**config.mk**
```make
export PLATFORM = ihp-sg13g2
export DESIGN_NAME = debug_packet_tx
export DESIGN_NICKNAME = d
export VERILOG_FILES = /design/src/rtl/debug_packet_tx.sv
export SDC_FILE = /design/constraint.sdc
export NUM_CORES = 1
export LEC_CHECK = 0
export BUFFER_PORTS_ARGS = -buffer_cell sg13g2_buf_2
export CORE_ASPECT_RATIO = 1.4
export CORE_UTILIZATION = 50
export DETAILED_ROUTE_END_ITERATION = 8
export GPL_TIMING_DRIVEN = 0
export PLACE_DENSITY = 0.82
export SYNTH_ARGS = -nofsm -noshare
export SYNTH_HDL_FRONTEND = slang
export SYNTH_SLANG_ARGS = --single-unit
```
**constraint.sdc**
```tcl
create_clock -name i_clk -period 1.25 [get_ports i_clk]
set_clock_uncertainty 0.05 [all_clocks]
set_input_delay 0.125 -clock i_clk [delete_from_list [all_inputs] [get_ports i_clk]]
set_output_delay 0.125 -clock i_clk [all_outputs]
set_load 0.1 [all_outputs]
```
**src/rtl/debug_packet_tx.sv**
```systemverilog
// Debug response framer: frames a data word plus info tag into LSB-first UART bytes.
// Optional PKT_CHECKSUM_EN appends an XOR checksum byte after the payload.
module debug_packet_tx #(
  parameter int BUS_SIZE   = 32,
  parameter int DATA_BITS  = 8,
  parameter int INFO_BYTES = 3
) (
  input  logic                            i_clk,
  input  logic                            i_reset,
  input  logic                            i_valid,
  input  logic [BUS_SIZE-1:0]             i_data,
  input  logic [INFO_BYTES*DATA_BITS-1:0] i_info,
  output logic                            o_ready,
  output logic                            o_tx_start,
  output logic [DATA_BITS-1:0]            o_tx_data,
  input  logic                            i_tx_done,
  output logic                            o_busy,
  output logic [15:0]                     o_pkt_count
);

  localparam int INFO_W    = INFO_BYTES * DATA_BITS;
  localparam int PKT_W     = BUS_SIZE + INFO_W;
  localparam int NUM_BYTES = PKT_W / DATA_BITS;
`ifdef PKT_CHECKSUM_EN
  localparam int LAST_IDX  = NUM_BYTES;
`else
  localparam int LAST_IDX  = NUM_BYTES - 1;
`endif
  localparam int IDX_W     = $clog2(NUM_BYTES + 1);

  localparam logic [IDX_W-1:0] PAYLOAD_LAST = IDX_W'(NUM_BYTES - 1);
  localparam logic [IDX_W-1:0] FINAL_IDX    = IDX_W'(LAST_IDX);

  typedef enum logic [1:0] {
    IDLE  = 2'd0,
    START = 2'd1,
`ifdef PKT_CHECKSUM_EN
    WAIT  = 2'd2,
    CSUM  = 2'd3
`else
    WAIT  = 2'd2
`endif
  } state_t;

  state_t               state_q;
  state_t               state_d;

  logic                 pending_vld_p0;
  logic [PKT_W-1:0]     pending_pkt_p0;
  logic [PKT_W-1:0]     active_pkt_p1;
  logic [IDX_W-1:0]     byte_idx;
  logic [DATA_BITS-1:0] tx_byte;
  logic [15:0]          pkt_count;

  logic                 accept;
  logic                 drain;
  logic                 advance;
  logic                 finish;
  logic                 tx_start;
`ifdef PKT_CHECKSUM_EN
  logic                 enter_csum;
  logic [DATA_BITS-1:0] csum;
`endif

  // Accept and drain are mutually exclusive: accept needs the slot empty, drain needs it full.
  assign accept = i_valid && !pending_vld_p0;

  always_comb begin
    state_d    = state_q;
    tx_start   = 1'b0;
    drain      = 1'b0;
    advance    = 1'b0;
    finish     = 1'b0;
`ifdef PKT_CHECKSUM_EN
    enter_csum = 1'b0;
`endif
    case (state_q)
      IDLE: begin
        if (pending_vld_p0) begin
          drain   = 1'b1;
          state_d = START;
        end
      end
      START: begin
        tx_start = 1'b1;
        state_d  = WAIT;
      end
      WAIT: begin
        if (i_tx_done) begin
          if (byte_idx == FINAL_IDX) begin
            finish  = 1'b1;
            state_d = IDLE;
          end
`ifdef PKT_CHECKSUM_EN
          else if (byte_idx == PAYLOAD_LAST) begin
            enter_csum = 1'b1;
            state_d    = CSUM;
          end
`endif
          else begin
            advance = 1'b1;
            state_d = START;
          end
        end
      end
`ifdef PKT_CHECKSUM_EN
      CSUM: begin
        tx_start = 1'b1;
        state_d  = WAIT;
      end
`endif
      default: state_d = IDLE;
    endcase
  end

  always_ff @(posedge i_clk) begin
    if (!i_reset) begin
      state_q <= IDLE;
    end else begin
      state_q <= state_d;
    end
  end

  // Control stage: pending flag, byte index, held output byte and packet counter.
  always_ff @(posedge i_clk) begin
    if (!i_reset) begin
      pending_vld_p0 <= 1'b0;
      byte_idx       <= '0;
      tx_byte        <= '0;
      pkt_count      <= '0;
    end else begin
      if (accept) begin
        pending_vld_p0 <= 1'b1;
      end else if (drain) begin
        pending_vld_p0 <= 1'b0;
      end

      if (drain) begin
        byte_idx <= '0;
        tx_byte  <= pending_pkt_p0[DATA_BITS-1:0];
      end else if (advance) begin
        byte_idx <= byte_idx + IDX_W'(1);
        tx_byte  <= active_pkt_p1[2*DATA_BITS-1:DATA_BITS];
      end
`ifdef PKT_CHECKSUM_EN
      else if (enter_csum) begin
        byte_idx <= FINAL_IDX;
        tx_byte  <= csum ^ tx_byte;
      end
`endif

      if (finish) begin
        pkt_count <= pkt_count + 16'd1;
      end
    end
  end

  // Data stage: captured packet and the shift register that feeds the next byte.
  always_ff @(posedge i_clk) begin
    if (accept) begin
      pending_pkt_p0 <= {i_info, i_data};
    end
    if (drain) begin
      active_pkt_p1 <= pending_pkt_p0;
    end else if (advance) begin
      active_pkt_p1 <= active_pkt_p1 >> DATA_BITS;
    end
  end

`ifdef PKT_CHECKSUM_EN
  always_ff @(posedge i_clk) begin
    if (drain) begin
      csum <= '0;
    end else if ((state_q == WAIT) && i_tx_done) begin
      csum <= csum ^ tx_byte;
    end
  end
`endif

  assign o_ready     = !pending_vld_p0;
  assign o_tx_start  = tx_start;
  assign o_tx_data   = tx_byte;
  assign o_busy      = pending_vld_p0 || (state_q != IDLE);
  assign o_pkt_count = pkt_count;

endmodule

```
* Yosys cells after proc, flatten, opt, wreduce, memory -nomap -nowiden
Index checks and enable logic that the tools add are counted.
** Word-level totals
- Bits in registers :: 142
- Logic and storage cells :: 43
- Output and inout bits :: 27
- Input port bits :: 60
** Cells by class
- Reductions and logical operators :: 9
- Equality and inequality tests :: 5
- Bitwise operators :: 1
- Muxes and demuxes :: 19
- Add/sub/neg operators :: 2
** Operators by type and width (number)
- two-way mux 56 bit :: 2
- adder 16 x 1 -> 16 bit (second input constant) :: 1
- two-way mux 8 bit :: 2
- two-way mux 1 bit :: 12
- case mux 2 bit (3 select lines) :: 1
- nonzero test 2 bit :: 3
- two-way mux 2 bit :: 2
- != test 2 bit (second input constant) :: 2
- adder 3 x 1 -> 3 bit (second input constant) :: 1
- equality test 3 bit (second input constant) :: 1
- equality test 2 x 1 -> 1 bit (second input constant) :: 1
- equality test 2 bit (second input constant) :: 1
- logical NOT 2 bit :: 1
- AND reduction 2 bit :: 1
- OR reduction 2 bit :: 1
- logical AND 1 bit :: 1
- logical NOT 1 bit :: 1
- logical OR 1 bit :: 1
- inverter 1 bit :: 1

* Logic depth before layout (Yosys ltp)
Gate-level depths: netlist of the first run.
- Word-level depth :: 6
- Depth in mapped cells :: 8
- Depth with buffers taken out :: 4

* Worst setup path after synthesis of the first run
OpenSTA, ideal clock, no wires.
- Kind :: register to register
- From :: reg pkt_count[4] (netlist: o_pkt_count[4])
- To :: reg pkt_count[15] (netlist: o_pkt_count[15])
- Path slack :: -0.301 ns
- Arrival time :: 1.379 ns
- Setup time :: 0.122 ns
- Required time :: 1.078 ns
- Path buffers :: 2
- Period minus slack after synthesis :: 1.551 ns
- Stages on the path, launching flop included :: 7
- Cell sequence :: dfrbpq_1 > buf_8 > and4_1 > buf_2 > nand4_1 > nor4_1 > mux2_1
** On the way
- Cells in the longest elaborated chain, start to end :: 1
** Ends and longest elaborated chain
- from (decl) :: RTL line 53 : logic [15:0] pkt_count;
- from (signal assigned) :: RTL line 153 : pkt_count <= pkt_count + 16'd1;
- adder 16 x 1 -> 16 bit :: RTL line 153
No other way between the ends.
A chain may end at the register's enable or synchronous reset.

* Final worst setup path of the first run
- From :: reg state_q[1]
- To :: reg pkt_count[11] (netlist: o_pkt_count[11])
** On the way
- Cells in the longest elaborated chain, start to end :: 2
** Ends and longest elaborated chain
- from (decl) :: RTL line 45 : state_t state_q;
- from (signal assigned) :: RTL line 120 : state_q <= state_d;
- equality test 2 bit :: RTL line 77 : case (state_q)
- two-way mux 1 bit :: RTL line 77
No other way between the ends.

==> results of run 1 <==
worst max path at each step:
stage / startpoint / to / slack [ns] / depth (start not counted)
floorplan: o_pkt_count[4]$_SDFFE_PN0P_ / o_pkt_count[15]$_SDFFE_PN0P_ / -0.12 / 6
detailed placement: state_q[0]$_SDFFE_PN0P_ / active_pkt_p1[28]$_DFFE_PP_ / -0.68 / 11
global placement: pending_vld_p0$_SDFFE_PN0P_ / pending_pkt_p0[12]$_DFFE_PP_ / -0.11 / 4
global route: state_q[0]$_SDFFE_PN0P_ / o_pkt_count[11]$_SDFFE_PN0P_ / -0.26 / 8
finish: state_q[1]$_SDFFE_PN0P_ / o_pkt_count[11]$_SDFFE_PN0P_ / -0.22 / 8
CTS: state_q[0]$_SDFFE_PN0P_ / active_pkt_p1[28]$_DFFE_PP_ / -0.1 / 10
repair_timing:
item | CTS | global route
hold endpoints to repair | 59 | 0
pin swaps | 16 | 21
cloned | 0 | 0
setup endpoints to repair | 98 | 86
resized for setup | 81 | 36
hold buffers | 58 | 0
setup buffers | 27 | 13
area by class of cell:
class,instances,area share
multi-input combinational,279,0.242
buffer,29,0.0280
tie,134,0.0593
clock buffer,50,0.0922
inverter,24,0.00797
clock inverter,6,0.00199
sequential,134,0.402
timing repair buffer,207,0.166
tightest hold or removal path: cells and delay by family:
family | cells | cell delay (ns)
buffers and inverters | 2 | 0.16
XOR/XNOR | 1 | 0.09
AND/OR/NAND/NOR | 2 | 0.11
synthesized netlist by cell type:
| master | instances |
|---|---|
| dfrbpq_1 | 134 |
| mux2_1 | 128 |
| o21ai_1 | 31 |
| a21oi_1 | 26 |
| inv_1 | 24 |
| buf_1 | 19 |
| nor2_1 | 15 |
| nand3_1 | 12 |
| nand2_1 | 9 |
| and4_1 | 8 |
| buf_2 | 6 |
| buf_4 | 6 |
| xnor2_1 | 6 |
| and2_1 | 5 |
| nand4_1 | 5 |
| nor2b_1 | 5 |
| or4_1 | 5 |
| a22oi_1 | 4 |
| nand3b_1 | 4 |
| or3_1 | 4 |
| buf_8 | 2 |
| nand2b_1 | 2 |
| nor3_1 | 2 |
| nor4_1 | 2 |
| xor2_1 | 2 |
| a221oi_1 | 1 |
| nor2b_2 | 1 |
| nor4_2 | 1 |
| or2_1 | 1 |
| tiehi | 1 |
report_power, final:
| part | internal (mW) | switching (mW) | total [mW] |
|---|---|---|---|
| registers | 7.00 | 0.418 | 7.42 |
| clock network | 3.81 | 1.61 | 5.42 |
| logic | 1.02 | 0.745 | 1.77 |
stage by stage:
step           power, mW  area [um^2]
2_1_floorplan       8.39        11900
3_3_place_gp        8.74        12600
3_5_place_dp        8.86        12800
4_1_cts             14.5        16100
5_1_grt             15.0        16400
6_report            14.6        16400
logic make-up after synthesis:
family	share of synthesized area
AO/OA/AOI/OAI	0.0529
AND/OR/NAND/NOR	0.0755
multiplexers	0.214
buffers and inverters	0.0421
XOR/XNOR	0.0107
other	0.000668
flip-flops	0.604
registers in the layout, indices dropped and copies added, names as in the netlist:
register / cells
o_pkt_count: 16
pending_vld_p0: 1
state_q: 2
pending_pkt_p0: 56
o_tx_data: 8
byte_idx: 3
active_pkt_p1: 48
per-layer routing:
metal	global-route usage	wire, um
Metal5	0	2
Metal4	0.00615	2450
Metal3	0.118	8780
Metal2	0.279	14500
==> metrics.log, run 1 <==
INFO  metric outcome = complete, but fails checks
INFO  metric failed_checks = fanout limit, setup timing
INFO  metric crit-reg2reg-capture = o_pkt_count[11]$_SDFFE_PN0P_
INFO  metric initial_core_util = 0.516
INFO  metric num_tap_cells = 0
INFO  metric tritoncts = built
INFO  metric gr-usage-all-layers = 0.0957
INFO  metric slowest_stage = or4_1
INFO  metric period_share = 1.17
INFO  metric worstPathMaxFanout = 8
INFO  metric timing.critical_path.to_type = register
INFO  metric clkLatencyLatePin = 0.37 ns
INFO  metric transition_time_at_the_pin_with_the_least_slew_margin = 0.254 ns
INFO  metric synth.ff_latch_count = 134
INFO  metric max-cap-violations = 0
INFO  metric grt_overflow = 0
INFO  metric postRouteWirelength = 25.7 mm
INFO  metric dp.cells = 717
INFO  metric timing_max_transition_violations_final = 0
INFO  metric dieHeight = 209 um
INFO  metric routed-via-count = 4974
INFO  metric rr_startpoint = state_q[1]$_SDFFE_PN0P_
INFO  metric synth_largest_area_cell = dfrbpq_1
INFO  metric gp_routability_congestion = about 0.51
INFO  metric dp_worst_setup_slack = -0.677 ns
INFO  metric synthToLayoutAreaGrowth = 50.9%
INFO  metric min_path_type = input port to register
INFO  metric hold-path-cell-count = 5
INFO  metric final_common_cell = tiehi
INFO  metric synth.top_cells.by_area = dfrbpq_1, mux2_1, o21ai_1
INFO  metric finalNonFillerCells = 863
INFO  metric antenna_found_initial = 0
INFO  metric required_arrival_time_at_the_worst_endpoint = 1.44 ns
INFO  metric final_antenna_net_count = 0
INFO  metric grt_pass1_vias = 4947
INFO  metric synth.yosys.seq_area_share = 0.604
INFO  metric syn_area = ~0.011 mm^2
INFO  metric synthesis.instances = 471
INFO  metric cp_top_family = simple AND/OR/NAND/NOR gates
INFO  metric crit_path_cell_trace = nand3b_1, buf_8, buf_2, or4_1, buf_8, buf_16, or4_1, a21oi_2
INFO  metric viasPerCell = 5.76
INFO  metric ir_drop = 15.3 mV
INFO  metric pins_over_their_fanout_limit = 1
INFO  metric worst-endpoint-arrival = 1.65 ns
INFO  metric power-per-cell-area = roughly 890 mW/mm^2
INFO  metric detail_route.drc_violations = 0
INFO  metric num_antenna_cells = 0
INFO  metric setup-violations-final = 66
INFO  metric synthesis.area_per_instance = about 23 um^2
INFO  metric clockBufferDepth = 3
INFO  metric cts-htree-levels = 5
INFO  metric pin_count_of_the_biggest_net_entering_global_routing = 17
INFO  metric fin_hold_ws = 0.113 ns
INFO  metric dp_hpwl = 15.4 mm
INFO  metric placeableCoreArea = 0.0211 mm^2
INFO  metric cts_clock_pin_slew_for_the_worst_setup_and_hold_paths = 0.03 ns
INFO  metric ys_warn_count = 1
INFO  metric final-hold-violation-count = 0
INFO  metric drt_iter0_markers = 379
INFO  metric drive_above_1_share = 0.263
INFO  metric multi_input_area = 0.00396 mm^2
INFO  metric floorplan.die_area = 0.0334 mm^2
INFO  metric ios = 87
INFO  metric routed_wire_length_per_instance = 29.8 um
INFO  metric n_fill_cell = around 700
INFO  metric cts.sink_count = 134
INFO  metric first_pass_grt_wire_length = ~36 mm
INFO  metric die_span_in_x = around 160 um
INFO  metric static-leakage-power = 474 nW
INFO  metric netlist-cell-type-count = 30
INFO  metric root_buffer = buf_8
INFO  metric cpPeakStageDelay = 0.22 ns
INFO  metric achievable-frequency = 681 MHz
INFO  metric timing.final.crit_period = 1.47 ns
INFO  metric critPathKind = register to register
INFO  metric final-seq-area = 0.00659 mm^2
INFO  metric placement.io_buffers = 86
INFO  metric critPathBufInv = 4
INFO  metric timing.setup.tns = -7.76 ns
INFO  metric synth_top_area_frac = 0.604
INFO  metric cts_inserted_buffers = 49
INFO  metric utilization = 0.778
INFO  metric worst_r2r_path_depth = 8
INFO  metric max_slew_margin = 0.899
INFO  metric drtPass1Iterations = 4
INFO  metric layout.cells.most_common_list = tiehi, mux2_1, dfrbpq_1, buf_2, dlygate4sd3_1
INFO  metric hold_path_startpoint = i_tx_done
INFO  metric final_net_count = slightly above 900
INFO  metric ff2ff_setup_slack = -0.22 ns
INFO  metric setup_repair_after_global_routing_missed_its_margin = yes
INFO  metric core_rows = 45
INFO  metric kind_of_launch_point_of_the_worst_setup_path = register
INFO  metric final.setup.worst_slack = -0.218 ns
INFO  metric endpoint_of_the_worst_hold_timing_path = byte_idx[2]$_SDFFE_PP0P_
(Power assumes the default switching activity.)
==> inputs of run 2 (changes only) <==
--- a/config.mk
+++ b/config.mk
@@ -8,9 +8,11 @@
 export BUFFER_PORTS_ARGS = -buffer_cell sg13g2_buf_2
 export CORE_ASPECT_RATIO = 1.4
 export CORE_UTILIZATION = 50
+export CTS_CLUSTER_SIZE = 4
 export DETAILED_ROUTE_END_ITERATION = 8
 export GPL_TIMING_DRIVEN = 0
 export PLACE_DENSITY = 0.82
+export SKIP_LAST_GASP = 1
 export SYNTH_ARGS = -nofsm -noshare
 export SYNTH_HDL_FRONTEND = slang
 export SYNTH_SLANG_ARGS = --single-unit
==> metrics.log, run 2 (synthesized netlist as in run 1, its figures left out) <==
INFO  metric outcome = complete, but fails checks
INFO  metric failed_checks = fanout limit, setup timing
INFO  metric postRouteWirelength = 25.0 mm
INFO  metric detail_route.drc_violations = 0
INFO  metric dp.cells = 717
INFO  metric timing.critical_path.to_type = register
INFO  metric slowest_stage = dfrbpq_2
INFO  metric first_pass_grt_wire_length = 35.9 mm
INFO  metric power-per-cell-area = 892 mW/mm^2
INFO  metric n_fill_cell = slightly below 700
INFO  metric static-leakage-power = 475 nW
INFO  metric cts_clock_pin_slew_for_the_worst_setup_and_hold_paths = 0.03 ns
INFO  metric dp_hpwl = around 15 mm
INFO  metric routed-wl-metal4 = 1.81 mm
INFO  metric worst-endpoint-arrival = about 1.6 ns
INFO  metric utilization = 0.777
INFO  metric clkLatencyLatePin = between 0.3 and 0.4 ns
INFO  metric placeableCoreArea = 0.0211 mm^2
INFO  metric timing.final.crit_period = 1.39 ns
INFO  metric period_share = 1.11
INFO  metric post_dp_cell_area = 0.0128 mm^2
INFO  metric grt_pass1_vias = 4943
INFO  metric clockBufferDepth = 3
INFO  metric core_rows = 45
INFO  metric dp_worst_setup_slack = -0.677 ns
INFO  metric required_arrival_time_at_the_worst_endpoint = 1.43 ns
INFO  metric antenna_found_initial = 0
INFO  metric cp_top_family = buffers and inverters
INFO  metric max-cap-violations = 0
INFO  metric cts.sink_count = 134
INFO  metric placement.io_buffers = 86
INFO  metric root_buffer = buf_8
INFO  metric routed_wire_length_per_instance = between 20 and 30 um
INFO  metric final_common_cell = tiehi
INFO  metric setup_repair_after_global_routing_missed_its_margin = yes
INFO  metric cts_inserted_buffers = 49
INFO  metric synthToLayoutAreaGrowth = 50.7%
INFO  metric pins_over_their_fanout_limit = 1
INFO  metric crit_path_cell_trace = nand3b_1, buf_8, nand2b_1, buf_8, buf_16, buf_16, buf_16, o21ai_1, nor2b_2
INFO  metric kind_of_launch_point_of_the_worst_setup_path = register
INFO  metric dr_wl_metal3 = 8.53 mm
INFO  metric critPathMostFrequentCell = buf_16
INFO  metric layout.cells.most_common_list = tiehi, mux2_1, dfrbpq_1, buf_2, dlygate4sd3_1
INFO  metric floorplan.die_area = about 0.033 mm^2
INFO  metric setup-violations-final = 60
INFO  metric drt_iter0_markers = ~420
INFO  metric fin_hold_ws = around 0.11 ns
INFO  metric max_slew_margin = 0.901
INFO  metric final-hold-violation-count = 0
INFO  metric final-seq-area = 0.00659 mm^2
INFO  metric final_cell_area = 0.0164 mm^2
INFO  metric timing.setup.tns = -4.57 ns
INFO  metric finalNonFillerCells = 862
INFO  metric timing_max_transition_violations_final = 0
INFO  metric initial_core_util = 0.516
INFO  metric cpPeakStageDelay = 0.20 ns
INFO  metric largest_register_ff_count = 56
INFO  metric final_antenna_net_count = 0
INFO  metric num_tap_cells = 0
INFO  metric ir_drop = about 15 mV
INFO  metric final.setup.worst_slack = -0.138 ns
INFO  metric drive_above_1_share = 0.261
INFO  metric critPathKind = register to register
INFO  metric gp_routability_congestion = approximately 0.51
INFO  metric dieHeight = 209 um
INFO  metric pin_count_of_the_biggest_net_entering_global_routing = 17
INFO  metric top_register = pending_pkt_p0
INFO  metric report.power.total = 14.6 mW
INFO  metric achievable-frequency = 720 MHz
INFO  metric viasPerCell = 5.67
INFO  metric drtPass1Iterations = 4
INFO  metric critPathBufInv = 5
INFO  metric routed-via-count = between 4000 and 5000
INFO  metric min_path_type = input port to register
INFO  metric cts-htree-levels = 5
INFO  metric grt_overflow = 0
INFO  metric ios = 87
INFO  metric die_span_in_x = 160 um
INFO  metric tritoncts = built
INFO  metric drt-metal2-wl = roughly 15 mm
INFO  metric final_net_count = 917
INFO  metric gr-usage-all-layers = 0.0957
INFO  metric multi_input_area = between 0.003 and 0.004 mm^2
INFO  metric num_antenna_cells = 0
INFO  metric worstPathMaxFanout = 7
INFO  metric transition_time_at_the_pin_with_the_least_slew_margin = 0.249 ns
## run 2: cell types whose count changed in the layout (fill, tap and decap cells not counted), sizes merged
cell	change
buf	-1
## run 2: where the power goes
part	total (mW)	internal, mW	switching, mW
combinational	1.77	1.02	0.744
sequential	7.42	7.00	0.417
clock	5.41	3.81	1.60
total	14.6	11.8	2.76
## run 2: path summary, 6_finish.rpt
path / start / end / slack [ns] / depth (start not counted)
worst max-delay path: state_q[1]$_SDFFE_PN0P_ / byte_idx[0]$_SDFFE_PP0P_ / -0.14 / 9
worst min-delay path: i_tx_done / byte_idx[2]$_SDFFE_PP0P_ / 0.11 / 5
worst max register to register: state_q[1]$_SDFFE_PN0P_ / byte_idx[0]$_SDFFE_PP0P_ / -0.14 / 9
worst min register to register: active_pkt_p1[51]$_SDFFCE_PN0P_ / active_pkt_p1[51]$_SDFFCE_PN0P_ / 0.24 / 2
## run 2: final cells by class
type                    instances  share of cell area
clock inverters                 6             0.00199
clock buffers                  50              0.0923
flip-flops and latches        134               0.403
multi-input cells             279               0.242
tie cells                     134              0.0594
inverters                      24             0.00798
plain buffers                  29              0.0280
repair buffers                206               0.166
## run 2: worst reg2reg max path: cells and delay by family, from the launching register on
kind / cells / stage delay [ns]
AOI/OAI and AO/OA: 1 / 0.13
DFF: 1 / 0.20
and+or+nand+nor: 3 / 0.43
buffers and inverters: 5 / 0.44
## run 2: what timing repair did
action	in CTS	in global routing
setup buffers	27	13
endpoints found under the hold margin	59	0
hold buffers	58	0
endpoints found under the setup margin	98	89
pin swaps	11	23
gates resized for setup	76	38
## run 2: layer usage
metal / track usage / part of all wire
Metal4: 0.00561 / 0.073
Metal2: 0.280 / 0.59
Metal3: 0.118 / 0.34
Metal5: 0 / 0
